[src/rtl/vga_defs_pkg.sv]
// Shared VGA display definitions: resolution select, frame geometry and pixel format.
package vga_defs;

  typedef enum logic [0:0] {RES_640X480, RES_800X600} vgaRes_t;

  localparam vgaRes_t RESOLUTION = RES_640X480;
  localparam int PIXEL_SIZE = 8;
  localparam int WIDTH  = (RESOLUTION == RES_800X600) ? 800 : 640;
  localparam int HEIGHT = (RESOLUTION == RES_800X600) ? 600 : 480;

  // Counter width able to hold 0..n-1, never narrower than one bit.
  function automatic int ctrWidth(input int n);
    return (n > 1) ? $clog2(n) : 1;
  endfunction

endpackage

[src/rtl/vga_pix_fifo.sv]
// Synchronous pixel prefetch FIFO with occupancy count and single-cycle flush.
module vga_pix_fifo #(
  parameter int DATA_W = 8,
  parameter int DEPTH  = 16
) (
  input  logic                   clk,
  input  logic                   resetn,
  input  logic                   flush,
  input  logic                   push,
  input  logic [DATA_W-1:0]      pushData,
  input  logic                   pop,
  output logic [DATA_W-1:0]      head,
  output logic [$clog2(DEPTH):0] count,
  output logic                   empty
);

  localparam int PTR_W = $clog2(DEPTH);

  logic [DATA_W-1:0] mem [DEPTH];
  logic [PTR_W-1:0]  wrPtr, rdPtr;
  logic              doPush, doPop;

  assign empty  = (count == '0);
  assign head   = mem[rdPtr];
  assign doPop  = pop && !empty;
  assign doPush = push && ((count != (PTR_W+1)'(DEPTH)) || doPop);

  // NOTE: the storage array has no reset; validity is tracked by the pointers and count alone.
  always_ff @(posedge clk) begin
    if (doPush && !flush) mem[wrPtr] <= pushData;
  end

  // NOTE: sequential state uses non-blocking assignments so every register samples pre-edge values.
  always_ff @(posedge clk or negedge resetn) begin
    if (!resetn) begin
      wrPtr <= '0;
      rdPtr <= '0;
      count <= '0;
    end else if (flush) begin
      wrPtr <= '0;
      rdPtr <= '0;
      count <= '0;
    end else begin
      if (doPush) wrPtr <= wrPtr + 1'b1;
      if (doPop)  rdPtr <= rdPtr + 1'b1;
      count <= count + {{PTR_W{1'b0}}, doPush} - {{PTR_W{1'b0}}, doPop};
    end
  end

endmodule

[src/rtl/vga_fb_scanout.sv]
// Framebuffer scanout: prefetches pixels from cellular RAM over a req/ack port
// and presents one pixel per display-enable cycle, with optional 2x doubling.
module vga_fb_scanout
  import vga_defs::*;
#(
  parameter int H_ACTIVE   = WIDTH,
  parameter int V_ACTIVE   = HEIGHT,
  parameter int PIXEL_W    = PIXEL_SIZE,
  parameter int ADDR_W     = 26,
  parameter int FIFO_DEPTH = 16
) (
  input  logic               clk,
  input  logic               resetn,
  input  logic               frame_start,
  input  logic               de,
  input  logic [ADDR_W-1:0]  fb_base,
  input  logic               double_en,
  output logic               mem_req,
  output logic [ADDR_W-1:0]  mem_addr,
  input  logic               mem_ack,
  input  logic               mem_rvalid,
  input  logic [PIXEL_W-1:0] mem_rdata,
  output logic [PIXEL_W-1:0] pixel,
  output logic               underflow
);

  localparam int X_W   = ctrWidth(H_ACTIVE);
  localparam int Y_W   = ctrWidth(V_ACTIVE);
  localparam int CNT_W = $clog2(FIFO_DEPTH) + 1;

  typedef enum logic [1:0] {S_IDLE, S_REQ, S_WAIT, S_DONE} state_t;

  state_t             state, stateNext;
  logic               doubleMode, dropPending, secondPass, showPhase;
  logic [ADDR_W-1:0]  curAddr, lineStart;
  logic [X_W-1:0]     xCnt;
  logic [Y_W-1:0]     yCnt;
  logic [CNT_W-1:0]   fifoCount;
  logic               fifoEmpty;
  logic [PIXEL_W-1:0] fifoHead;
  logic               lineEnd, lastFetch, fetchDone, accepted, outstanding, creditOk;
  logic               fifoPop;

  assign mem_addr    = curAddr;
  assign accepted    = mem_req && mem_ack;
  assign fetchDone   = (state == S_WAIT) && mem_rvalid;
  assign outstanding = dropPending || (state == S_WAIT);
  assign creditOk    = (int'(fifoCount) + int'(outstanding)) < FIFO_DEPTH;

  assign lineEnd   = doubleMode ? (xCnt == X_W'(H_ACTIVE/2 - 1)) : (xCnt == X_W'(H_ACTIVE - 1));
  assign lastFetch = lineEnd && (doubleMode ? (secondPass && (yCnt == Y_W'(V_ACTIVE/2 - 1)))
                                            : (yCnt == Y_W'(V_ACTIVE - 1)));

  always_ff @(posedge clk or negedge resetn) begin
    if (!resetn) state <= S_IDLE;
    else         state <= stateNext;
  end

  always_comb begin
    // NOTE: defaults first so every path assigns every output and no latch is inferred.
    stateNext = state;
    mem_req   = 1'b0;
    case (state)
      S_IDLE: ;
      S_REQ: begin
        mem_req = !dropPending && creditOk;
        if (mem_req && mem_ack) stateNext = S_WAIT;
      end
      S_WAIT:  if (mem_rvalid) stateNext = lastFetch ? S_DONE : S_REQ;
      S_DONE: ;
      default: stateNext = S_IDLE;
    endcase
    if (frame_start) stateNext = S_REQ;
  end

  // A read already accepted when a new frame begins must drain before the next request.
  always_ff @(posedge clk or negedge resetn) begin
    if (!resetn)          dropPending <= 1'b0;
    else if (frame_start) dropPending <= accepted || ((dropPending || state == S_WAIT) && !mem_rvalid);
    else if (mem_rvalid)  dropPending <= 1'b0;
  end

  always_ff @(posedge clk or negedge resetn) begin
    if (!resetn) begin
      doubleMode <= 1'b0;
      curAddr    <= '0;
      lineStart  <= '0;
      xCnt       <= '0;
      yCnt       <= '0;
      secondPass <= 1'b0;
    end else if (frame_start) begin
      doubleMode <= double_en;
      curAddr    <= fb_base;
      lineStart  <= fb_base;
      xCnt       <= '0;
      yCnt       <= '0;
      secondPass <= 1'b0;
    end else if (fetchDone && !lastFetch) begin
      if (!lineEnd) begin
        xCnt    <= xCnt + 1'b1;
        curAddr <= curAddr + 1'b1;
      end else begin
        xCnt <= '0;
        if (doubleMode && !secondPass) begin
          secondPass <= 1'b1;
          curAddr    <= lineStart;
        end else begin
          secondPass <= 1'b0;
          yCnt       <= yCnt + 1'b1;
          curAddr    <= curAddr + 1'b1;
          lineStart  <= curAddr + 1'b1;
        end
      end
    end
  end

  // In doubled mode the head is shown twice and only popped on its second showing.
  assign fifoPop = de && !fifoEmpty && (!doubleMode || showPhase);

  always_ff @(posedge clk or negedge resetn) begin
    if (!resetn) begin
      pixel     <= '0;
      underflow <= 1'b0;
      showPhase <= 1'b0;
    end else begin
      pixel <= (de && !fifoEmpty) ? fifoHead : '0;
      if (de && fifoEmpty) underflow <= 1'b1;
      if (frame_start)                          showPhase <= 1'b0;
      else if (de && !fifoEmpty && doubleMode)  showPhase <= !showPhase;
    end
  end

  vga_pix_fifo #(
    .DATA_W (PIXEL_W),
    .DEPTH  (FIFO_DEPTH)
  ) u_fifo (
    .clk      (clk),
    .resetn   (resetn),
    .flush    (frame_start),
    .push     (fetchDone && !frame_start),
    .pushData (mem_rdata),
    .pop      (fifoPop),
    .head     (fifoHead),
    .count    (fifoCount),
    .empty    (fifoEmpty)
  );

endmodule

[config.mk]
export PLATFORM = ihp-sg13g2
export DESIGN_NAME = vga_fb_scanout
export DESIGN_NICKNAME = d
export VERILOG_FILES = /design/src/rtl/vga_defs_pkg.sv /design/src/rtl/vga_pix_fifo.sv /design/src/rtl/vga_fb_scanout.sv
export SDC_FILE = /design/constraint.sdc
export NUM_CORES = 1
export LEC_CHECK = 0
export BUFFER_PORTS_ARGS = -buffer_cell sg13g2_buf_2
export CORE_MARGIN = 25
export CORE_UTILIZATION = 55
export DETAILED_ROUTE_END_ITERATION = 8
export GPL_ROUTABILITY_DRIVEN = 1
export PLACE_DENSITY = 0.86
export SLEW_MARGIN = 20
export SYNTH_ARGS = -nofsm -noshare
export SYNTH_HDL_FRONTEND = slang
export SYNTH_SLANG_ARGS = --single-unit
export TNS_END_PERCENT = 100
[constraint.sdc]
create_clock -name clk -period 4.08 [get_ports clk]
set_input_delay 0.204 -clock clk [delete_from_list [all_inputs] [get_ports clk]]
set_output_delay 0.204 -clock clk [all_outputs]
set_load 0.05 [all_outputs]
==> impl_metrics.yaml, run 1 <==
run_status:
  status: "finished, final reports clean"
yosys:
  yosysSeqAreaShare_pct: 50.01
  yosys.cell_count.top_type: "dfrbpq_1"
  synthCells: 1149
  synthesis.area_mm2: 0.02224
  ys_types: 36
  synth_common_cells: "dfrbpq_1, mux2_1, buf_1"
  syn_avg_cell_area_um2: 19.35
  ys_ff_latch: 227
  synth.area.top_cells: "dfrbpq_1, mux2_1, mux4_1"
  yosysTopAreaCell: "dfrbpq_1"
  synth_warnings: 1
  synth_top_cell_area_share_pct: 50.01
  synth-main-ff-cell: "dfrbpq_1"
route:
  vias_per_cell: 7.016
  vias: 9563
  antenna_left: 0
  wire_per_inst_um: 32.71
  firstDrtPassIters: 5
  drc: 0
  wirelength_um: 44590
  dr.first_iter.drc_count: 770
timing:
  relSlewSlack_pct: 58.97
  setup_tns_ns: 0
  setup_viol: 0
  finalHoldViolCount: 0
  drv_slew: 0
  clock_skew_ns: 0.01128
  finalCriticalPeriod_ns: 2.430
  worst_pin_slew_ns: 1.029
  rsz0062_at_grt: "no"
  fin_crit_sh_pct: 59.56
  max_freq_ghz: 0.4115
  worst_slack_ns: 1.650
  fanout_violations: 0
setup_path:
  path_buf_inv: 3
  rr_endpoint: "lineStart[3]"
  crit_end: "lineStart[3]"
  crit-reg2reg-launch: "xCnt[0]"
  path_class: "reg2reg"
  path_delay_family: "simple AND/OR/NAND/NOR gates"
  cpPeakStageDelay_ns: 0.39
  cp.required_ns: 4.23
  cp_max_fo: 8
  crit_chain: "and4_1 > nand4_1 > o21ai_1 > buf_1 > nand2_2 > buf_1 > buf_1 > nor4_1 > a221oi_1"
  arrival_ns: 2.58
  crit_top_cell: "buf_1"
  crit_slowest_cell: "nand4_1"
  cp-startpoint: "xCnt[0]"
  reg2reg_slack_ns: 1.65
  crit_cells: 9
  reg2reg_depth: 9
  start_kind: "register"
  end_kind: "register"
power_and_ir_drop:
  leakage_nw: 1067
  cellPowerDensity_mw_per_mm2: 256.7
  ir_drop_mv: 5.754
  p_total_mw: 6.446
grt:
  grt_pass1_vias: 9600
  grt_usage_pct: 9.251
  grt.overflow.total: 0
  grt_pass1_wl_um: 68470
  antenna_found_initial: 0
  grt_max_degree: 9
cts:
  cts_resized: 0
  numCtsBuffers: 38
  cts_buffer_depth: 3
  cts_max_level: 3
  cts_tree: "built"
  cts-root-buf: "buf_8"
  hold_buffers: 0
  clk_latency_ns: 0.30
  clk_pin_slew_ns: 0.02
  cts_setup_buffers: 0
  cts.sinks: 227
floorplan:
  tap_cells: 0
  ios: 77
  die_w_um: 251.1
  rows: 52
  dieArea_mm2: 0.06303
  start_util_pct: 56.52
  core_mm2: 0.03934
  die_h_um: 251.1
place:
  gp_congestion: 0.5497
  dp_hpwl_um: 33190
  place_area_mm2: 0.02341
  placed_cells: 1321
  dpl_worst_slack_ns: 1.641
  portBuffers: 76
layout:
  fin_nets: 1402
  final_area_mm2: 0.02511
  area_delta_synth_final_pct: 12.95
  fin_cells: 1363
  drive_above_1_share_pct: 10.05
  num_antenna_cells: 0
min_path:
  worstHoldPathType: "in2async"
run:
  maxCapViolations: 0
==> through the flow <==
step	utilization, %	hold slack (ns)
detailed placement	59.49	0.2851
CTS	63.84	0.09003
floorplan	-	0.2666
finish	63.84	0.1085
global placement	59.49	0.2801
global route	63.84	0.07729
==> layer usage <==
metal | wire length (µm) | global-route usage (%) | up-vias
Metal5 | 86 | 0 | -
Metal2 | 22560 | 23.20 | 4557
Metal3 | 19660 | 14.41 | 397
Metal1 | - | - | 4599
Metal4 | 2278 | 0.3189 | 10
==> final cells by class <==
type                            count  area [µm²]
Fill cell                        1787       14230
Sequential cell                   227       11120
Inverter                           57       310.3
Multi-Input combinational cell    738        9667
Timing Repair Buffer              171        1379
Clock buffer                       42        1709
Tie cell                          128       929.0
==> layout by cell type (no fill, tap or decap), types with 3 or more instances in the layout <==
master	n
xnor2_1	24
a21o_1	17
a221oi_1	27
nor3_1	33
nor2_2	3
nand3_1	44
or3_1	4
nand2_2	5
inv_1	57
dfrbpq_1	227
mux4_1	40
nand2_1	57
buf_16	33
nor4_1	16
nand4_1	21
nand2b_1	25
nor3_2	3
a21oi_1	47
or2_1	13
and4_1	9
buf_2	76
mux2_1	139
and3_1	4
buf_8	9
o21ai_1	63
buf_1	95
nor2_1	52
a22oi_1	29
xor2_1	12
and2_1	18
nor2b_1	21
tiehi	128
nor4_2	7
==> report_power, final <==
group | internal [mW] | total [mW] | switching [mW]
registers | 3.27 | 3.41 | 0.135
logic | 0.498 | 1.03 | 0.535
clock network | 1.33 | 2.00 | 0.670
==> state kept, by name (all words and copies together), names as in the netlist, 2 cells and up <==
name and cells:
u_fifo.mem 128, lineStart 26, mem_addr 26, xCnt 10
yCnt 9, pixel 8, u_fifo.count 5, u_fifo.rdPtr 4
u_fifo.wrPtr 4, state 2
==> worst min path at each step <==
stage,start,to,slack [ns],cells past startpoint
5_1_grt,resetn,mem_addr[15],0.08,1
2_1_floorplan,lineStart[8],lineStart[8],0.27,2
3_5_place_dp,lineStart[8],lineStart[8],0.29,2
4_1_cts,resetn,lineStart[22],0.09,1
3_3_place_gp,lineStart[16],lineStart[16],0.28,2
6_report,resetn,lineStart[22],0.11,1
==> cell families after synthesis <==
family	after synthesis	synth area share, %
flops	227	50.01
simple gates	340	14.29
xor+xnor	36	2.350
other cells	1	0.03264
compound gates	183	8.637
mux	179	18.20
buf+inv	183	6.479
(Power assumes the default switching activity.)
==> run 2: changes to the inputs <==
==> constraint.sdc (replaced) <==
create_clock -name clk -period 2.5 [get_ports clk]
set_input_delay 0.125 -clock clk [delete_from_list [all_inputs] [get_ports clk]]
set_output_delay 0.125 -clock clk [all_outputs]
set_load 0.05 [all_outputs]
==> run 2 against run 1 <==
Effect of this change:
- sequential power up 63%
- worst hold slack worse by 0.068 ns
- clock skew is 0.0015 ns lower
- first-iteration DRC count is 4.7% lower
- critical endpoint is now mem_addr[6]
- combinational power up 66%
- sequential share of layout area decreased by 0.15 points
- largest power group unchanged
==> impl_metrics.yaml, run 2 (synthesis gave the netlist of run 1 again) <==
run_status:
  status: "finished, final reports clean"
cts:
  cts_max_level: 3
  numCtsBuffers: 38
  cts_tree: "built"
  cts_resized: 0
  clk_latency_ns: 0.30
  cts-root-buf: "buf_8"
  cts_buffer_depth: 3
  cts.sinks: 227
  clk_pin_slew_ns: 0.02
route:
  vias: 9595
  dr.first_iter.drc_count: 734
  vias_per_cell: 6.988
  wire_per_inst_um: 32.98
  firstDrtPassIters: 5
  wirelength_um: 45280
  antenna_left: 0
  drc: 0
setup_path:
  cpPeakStageDelay_ns: 0.28
  cp_max_fo: 8
  crit_slowest_cell: "o21ai_1"
  end_kind: "register"
  cp.required_ns: 2.65
  arrival_ns: 2.22
  start_kind: "register"
  crit_chain: "and4_1 > nand4_1 > buf_1 > o21ai_1 > nand2_2 > buf_1 > nor4_2 > a221oi_1"
  crit_top_cell: "buf_1"
  path_class: "reg2reg"
place:
  dpl_worst_slack_ns: 0.5213
  place_area_mm2: 0.02347
  portBuffers: 76
  gp_congestion: 0.5529
  placed_cells: 1330
  dp_hpwl_um: 33710
layout:
  fin_cells: 1373
  final_area_mm2: 0.02520
  num_antenna_cells: 0
  final_util_pct: 64.05
  fin_nets: 1412
  fill_cells: 1784
  area_delta_synth_final_pct: 13.33
  largest_register_ffs: 128
  layout_common_cells: "dfrbpq_1, mux2_1, tiehi, buf_1, buf_2"
  regMostFlops: "u_fifo.mem"
  final_common_cell: "dfrbpq_1"
  drive_above_1_share_pct: 10.12
timing:
  setup_viol: 0
  max_freq_ghz: 0.4840
  finalHoldViolCount: 0
  worst_pin_slew_ns: 0.5203
  clock_skew_ns: 0.009791
  setup_tns_ns: 0
  finalCriticalPeriod_ns: 2.066
  relSlewSlack_pct: 79.25
  rsz0062_at_grt: "no"
  fanout_violations: 0
  drv_slew: 0
  worst_slack_ns: 0.4340
  fin_crit_sh_pct: 82.64
grt:
  grt_max_degree: 9
  grt_pass1_vias: 9624
  grt_usage_pct: 9.485
  grt_pass1_wl_um: 69960
  antenna_found_initial: 0
  grt.overflow.total: 0
power_and_ir_drop:
  switching_share_pct: 20.90
  seqPwrFrac_pct: 52.8
  cellPowerDensity_mw_per_mm2: 418.2
  p_int_mw: 8.334
  clockPowerShare_pct: 31.0
  leakage_nw: 1060
  ir_drop_mv: 9.475
  p_comb_share_pct: 16.2
  netSwitchingPower_mw: 2.202
floorplan:
  rows: 52
  start_util_pct: 56.52
  die_h_um: 251.1
  core_mm2: 0.03934
  tap_cells: 0
  dieArea_mm2: 0.06303
  ios: 77
  die_w_um: 251.1
run:
  maxCapViolations: 0
min_path:
  worstHoldPathType: "in2reg"
run 2: repair_timing:
item | CTS | global route
hold buffers | 0 | 1
setup buffers | 0 | 0
endpoints found under the hold margin | 0 | 1
run 2: path summary, 6_finish.rpt:
| kind | startpoint | to | slack, ns | depth (start not counted) |
|---|---|---|---|---|
| worst max-delay path | xCnt[0] | mem_addr[6] | 0.43 | 8 |
| worst min-delay path | mem_rdata[0] | u_fifo.mem[0][0] | 0.04 | 2 |
| worst max register to register | xCnt[0] | mem_addr[6] | 0.43 | 8 |
| worst min register to register | lineStart[12] | lineStart[12] | 0.29 | 2 |
| max in group asynchronous | resetn | underflow | 1.62 | 4 |
| min in group asynchronous | resetn | xCnt[5] | 0.10 | 1 |
run 2: layout make-up:
class	instances	area, µm²	area share (%)
Timing Repair Buffer	181	1464	5.810
Inverter	57	310.3	1.231
Multi-Input combinational cell	738	9667	38.36
Clock buffer	42	1709	6.782
Sequential cell	227	11120	44.13
Tie cell	128	929.0	3.686
run 2: through the flow:
stage	total power, mW	hold slack, ns
after global routing	10.82	0.004371
after global placement	7.219	0.2765
after detailed placement	7.270	0.2817
final	10.54	0.04103
after floorplan	6.862	0.2220
after CTS	10.53	0.005392
run 2: per-layer routing:
layer / share of wire, % / track usage [%] / wire (µm) / vias to the layer above
Metal3: 42 / 14.28 / 19180 / 437
Metal5: 0.32 / 0 / 144 / -
Metal2: 52 / 24.43 / 23410 / 4514
Metal4: 5.6 / 0.3120 / 2546 / 15
Metal1: - / - / - / 4629
run 2: power groups by stage:
stage	Clock (mW)	Combinational, mW	Sequential [mW]
4_1_cts	3.28	1.70	5.55
3_5_place_dp	0	1.68	5.59
2_1_floorplan	0	1.20	5.67
6_report	3.27	1.71	5.56
5_1_grt	3.41	1.83	5.59
3_3_place_gp	0	1.64	5.58
run 2: worst max-delay path: cells and delay by family (launching register included):
family / cells / cell delay (ns)
AO/OA/AOI/OAI: 2 / 0.35
AND/OR/NAND/NOR: 4 / 0.94
buffers and inverters: 2 / 0.41
flip-flops: 1 / 0.23
==> run 3: changes to the inputs <==
==> constraint.sdc (replaced) <==
create_clock -name clk -period 2 [get_ports clk]
set_input_delay 0.1 -clock clk [delete_from_list [all_inputs] [get_ports clk]]
set_output_delay 0.1 -clock clk [all_outputs]
set_load 0.05 [all_outputs]
==> run 3 against run 2 <==
Effect of this change:
- worst hold slack worse by 0.013 ns
- routed wire length down 1.1%
- combinational power up 25%
- critical endpoint is now mem_addr[14]
==> impl_metrics.yaml, run 3 (synthesis gave the netlist of run 1 again) <==
route:
  wirelength_um: 44760
  wire_per_inst_um: 32.22
  wl_metal2_um: 23380
  firstDrtPassIters: 5
  dr_wl_metal4_um: 2243
  dr.max_layer_used: "Metal5"
  dr.first_iter.drc_count: 814
  vias_per_cell: 6.905
  vias: 9591
  antenna_left: 0
  drc: 0
  wl_metal3_um: 19120
place:
  dpl_worst_slack_ns: 0.1479
  placed_cells: 1342
  dp_hpwl_um: 33620
  portBuffers: 76
  gp_congestion: 0.5501
  place_area_mm2: 0.02359
timing:
  worst_pin_slew_ns: 0.5384
  clock_skew_ns: 0.007678
  fin_crit_sh_pct: 94.30
  rsz0062_at_grt: "no"
  drv_slew: 0
  relSlewSlack_pct: 78.53
  setup_tns_ns: 0
  fin_hold_ws_ns: 0.02801
  finalHoldViolCount: 0
  max_freq_ghz: 0.5302
  setup_viol: 0
  finalCriticalPeriod_ns: 1.886
  fanout_violations: 0
  worst_slack_ns: 0.1139
power_and_ir_drop:
  switching_share_pct: 20.76
  clockPowerShare_pct: 31.0
  seqPwrFrac_pct: 52.8
  leakage_nw: 1057
  p_comb_share_pct: 16.1
  ir_drop_mv: 14.31
  cellPowerDensity_mw_per_mm2: 518.7
  netSwitchingPower_mw: 2.733
  p_total_mw: 13.16
  p_int_mw: 10.43
grt:
  grt_pass1_wl_um: 68980
  grt_usage_pct: 9.340
  grt_max_degree: 9
  grt.overflow.total: 0
  antenna_found_initial: 0
  grt_pass1_vias: 9636
setup_path:
  crit_slowest_cell: "and4_1"
  reg2reg_depth: 9
  cp.required_ns: 2.15
  crit_cells: 9
  end_kind: "register"
  rr_endpoint: "mem_addr[14]"
  crit-reg2reg-launch: "xCnt[0]"
  cpPeakStageDelay_ns: 0.24
  path_class: "reg2reg"
  cp-startpoint: "xCnt[0]"
  crit_end: "mem_addr[14]"
  start_kind: "register"
  path_buf_inv: 3
  reg2reg_slack_ns: 0.11
  crit_chain: "and4_1 > nand4_1 > buf_1 > or2_1 > o21ai_1 > buf_2 > buf_1 > o21ai_1 > a22oi_1"
  path_delay_family: "simple AND/OR/NAND/NOR gates"
  cp_max_fo: 7
  arrival_ns: 2.04
layout:
  final_area_mm2: 0.02538
  largest_register_ffs: 128
  regMostFlops: "u_fifo.mem"
  fin_nets: 1428
  layout_common_cells: "dfrbpq_1, mux2_1, tiehi, buf_1, buf_2"
  area_delta_synth_final_pct: 14.13
  final_util_pct: 64.50
  fill_cells: 1746
  drive_above_1_share_pct: 10.58
  fin_cells: 1389
  final_common_cell: "dfrbpq_1"
  num_antenna_cells: 0
floorplan:
  core_mm2: 0.03934
  dieArea_mm2: 0.06303
  tap_cells: 0
  die_h_um: 251.1
  die_w_um: 251.1
  start_util_pct: 56.52
  rows: 52
  ios: 77
cts:
  cts_buffer_depth: 3
  cts_max_level: 3
  clk_pin_slew_ns: 0.03
  cts-root-buf: "buf_8"
  numCtsBuffers: 38
  clk_latency_ns: 0.29
  cts.sinks: 227
  cts_tree: "built"
run:
  maxCapViolations: 0
min_path:
  worstHoldPathType: "in2reg"
run_status:
  status: "finished, final reports clean"
==> run 3: changes by cell type in the layout (fill, tap and decap cells not counted), sizes merged <==
cell	before	now
buf	222	234
dlygate4sd3	1	5
==> run 3: repair_timing <==
item | in CTS | in global routing
endpoints found under the hold margin | 3 | 2
setup buffers | 0 | 0
hold buffers | 3 | 2
gates resized for setup | 0 | 1
setup endpoints to repair | 0 | 1
==> run 3: worst register-to-register path: stages (launching register included) <==
cell and delay [ns]:
dfrbpq_1 0.23, and4_1 0.24, nand4_1 0.21, buf_1 0.17, or2_1 0.18, o21ai_1 0.21, buf_2 0.18, buf_1 0.15
o21ai_1 0.09, a22oi_1 0.09
==> run 3: power groups by stage <==
stage          clock network, mW  registers, mW  logic [mW]
3_5_place_dp                   0           7.00        2.08
4_1_cts                     4.09           6.95        2.11
6_report                    4.08           6.96        2.13
2_1_floorplan                  0           7.08        1.49
5_1_grt                     4.25           6.99        2.27
3_3_place_gp                   0           6.98        2.04
==> run 3: cell type report <==
type / instances / area, µm² / share of cell area (%)
tie: 128 / 929.0 / 3.661
clock buffer: 42 / 1709 / 6.735
multi-input combinational: 738 / 9667 / 38.09
timing repair buffer: 197 / 1642 / 6.470
sequential: 227 / 11120 / 43.82
inverter: 57 / 310.3 / 1.223
==> run 3: worst min path at each step <==
stage / startpoint / end / slack [ns] / depth (start not counted)
3_5_place_dp: lineStart[8] / lineStart[8] / 0.28 / 2
3_3_place_gp: lineStart[8] / lineStart[8] / 0.28 / 2
6_report: fb_base[0] / mem_addr[0] / 0.03 / 3
4_1_cts: mem_rdata[1] / u_fifo.mem[0][1] / 0.003 / 2
5_1_grt: fb_base[0] / mem_addr[0] / 0.01 / 3
2_1_floorplan: resetn / doubleMode / 0.20 / 0
==> run 3: routing by layer <==
layer / track usage, % / vias up
Metal3: 13.92 / 384
Metal4: 0.3050 / 2
Metal2: 24.24 / 4543
Metal5: 0 / -
Metal1: - / 4662
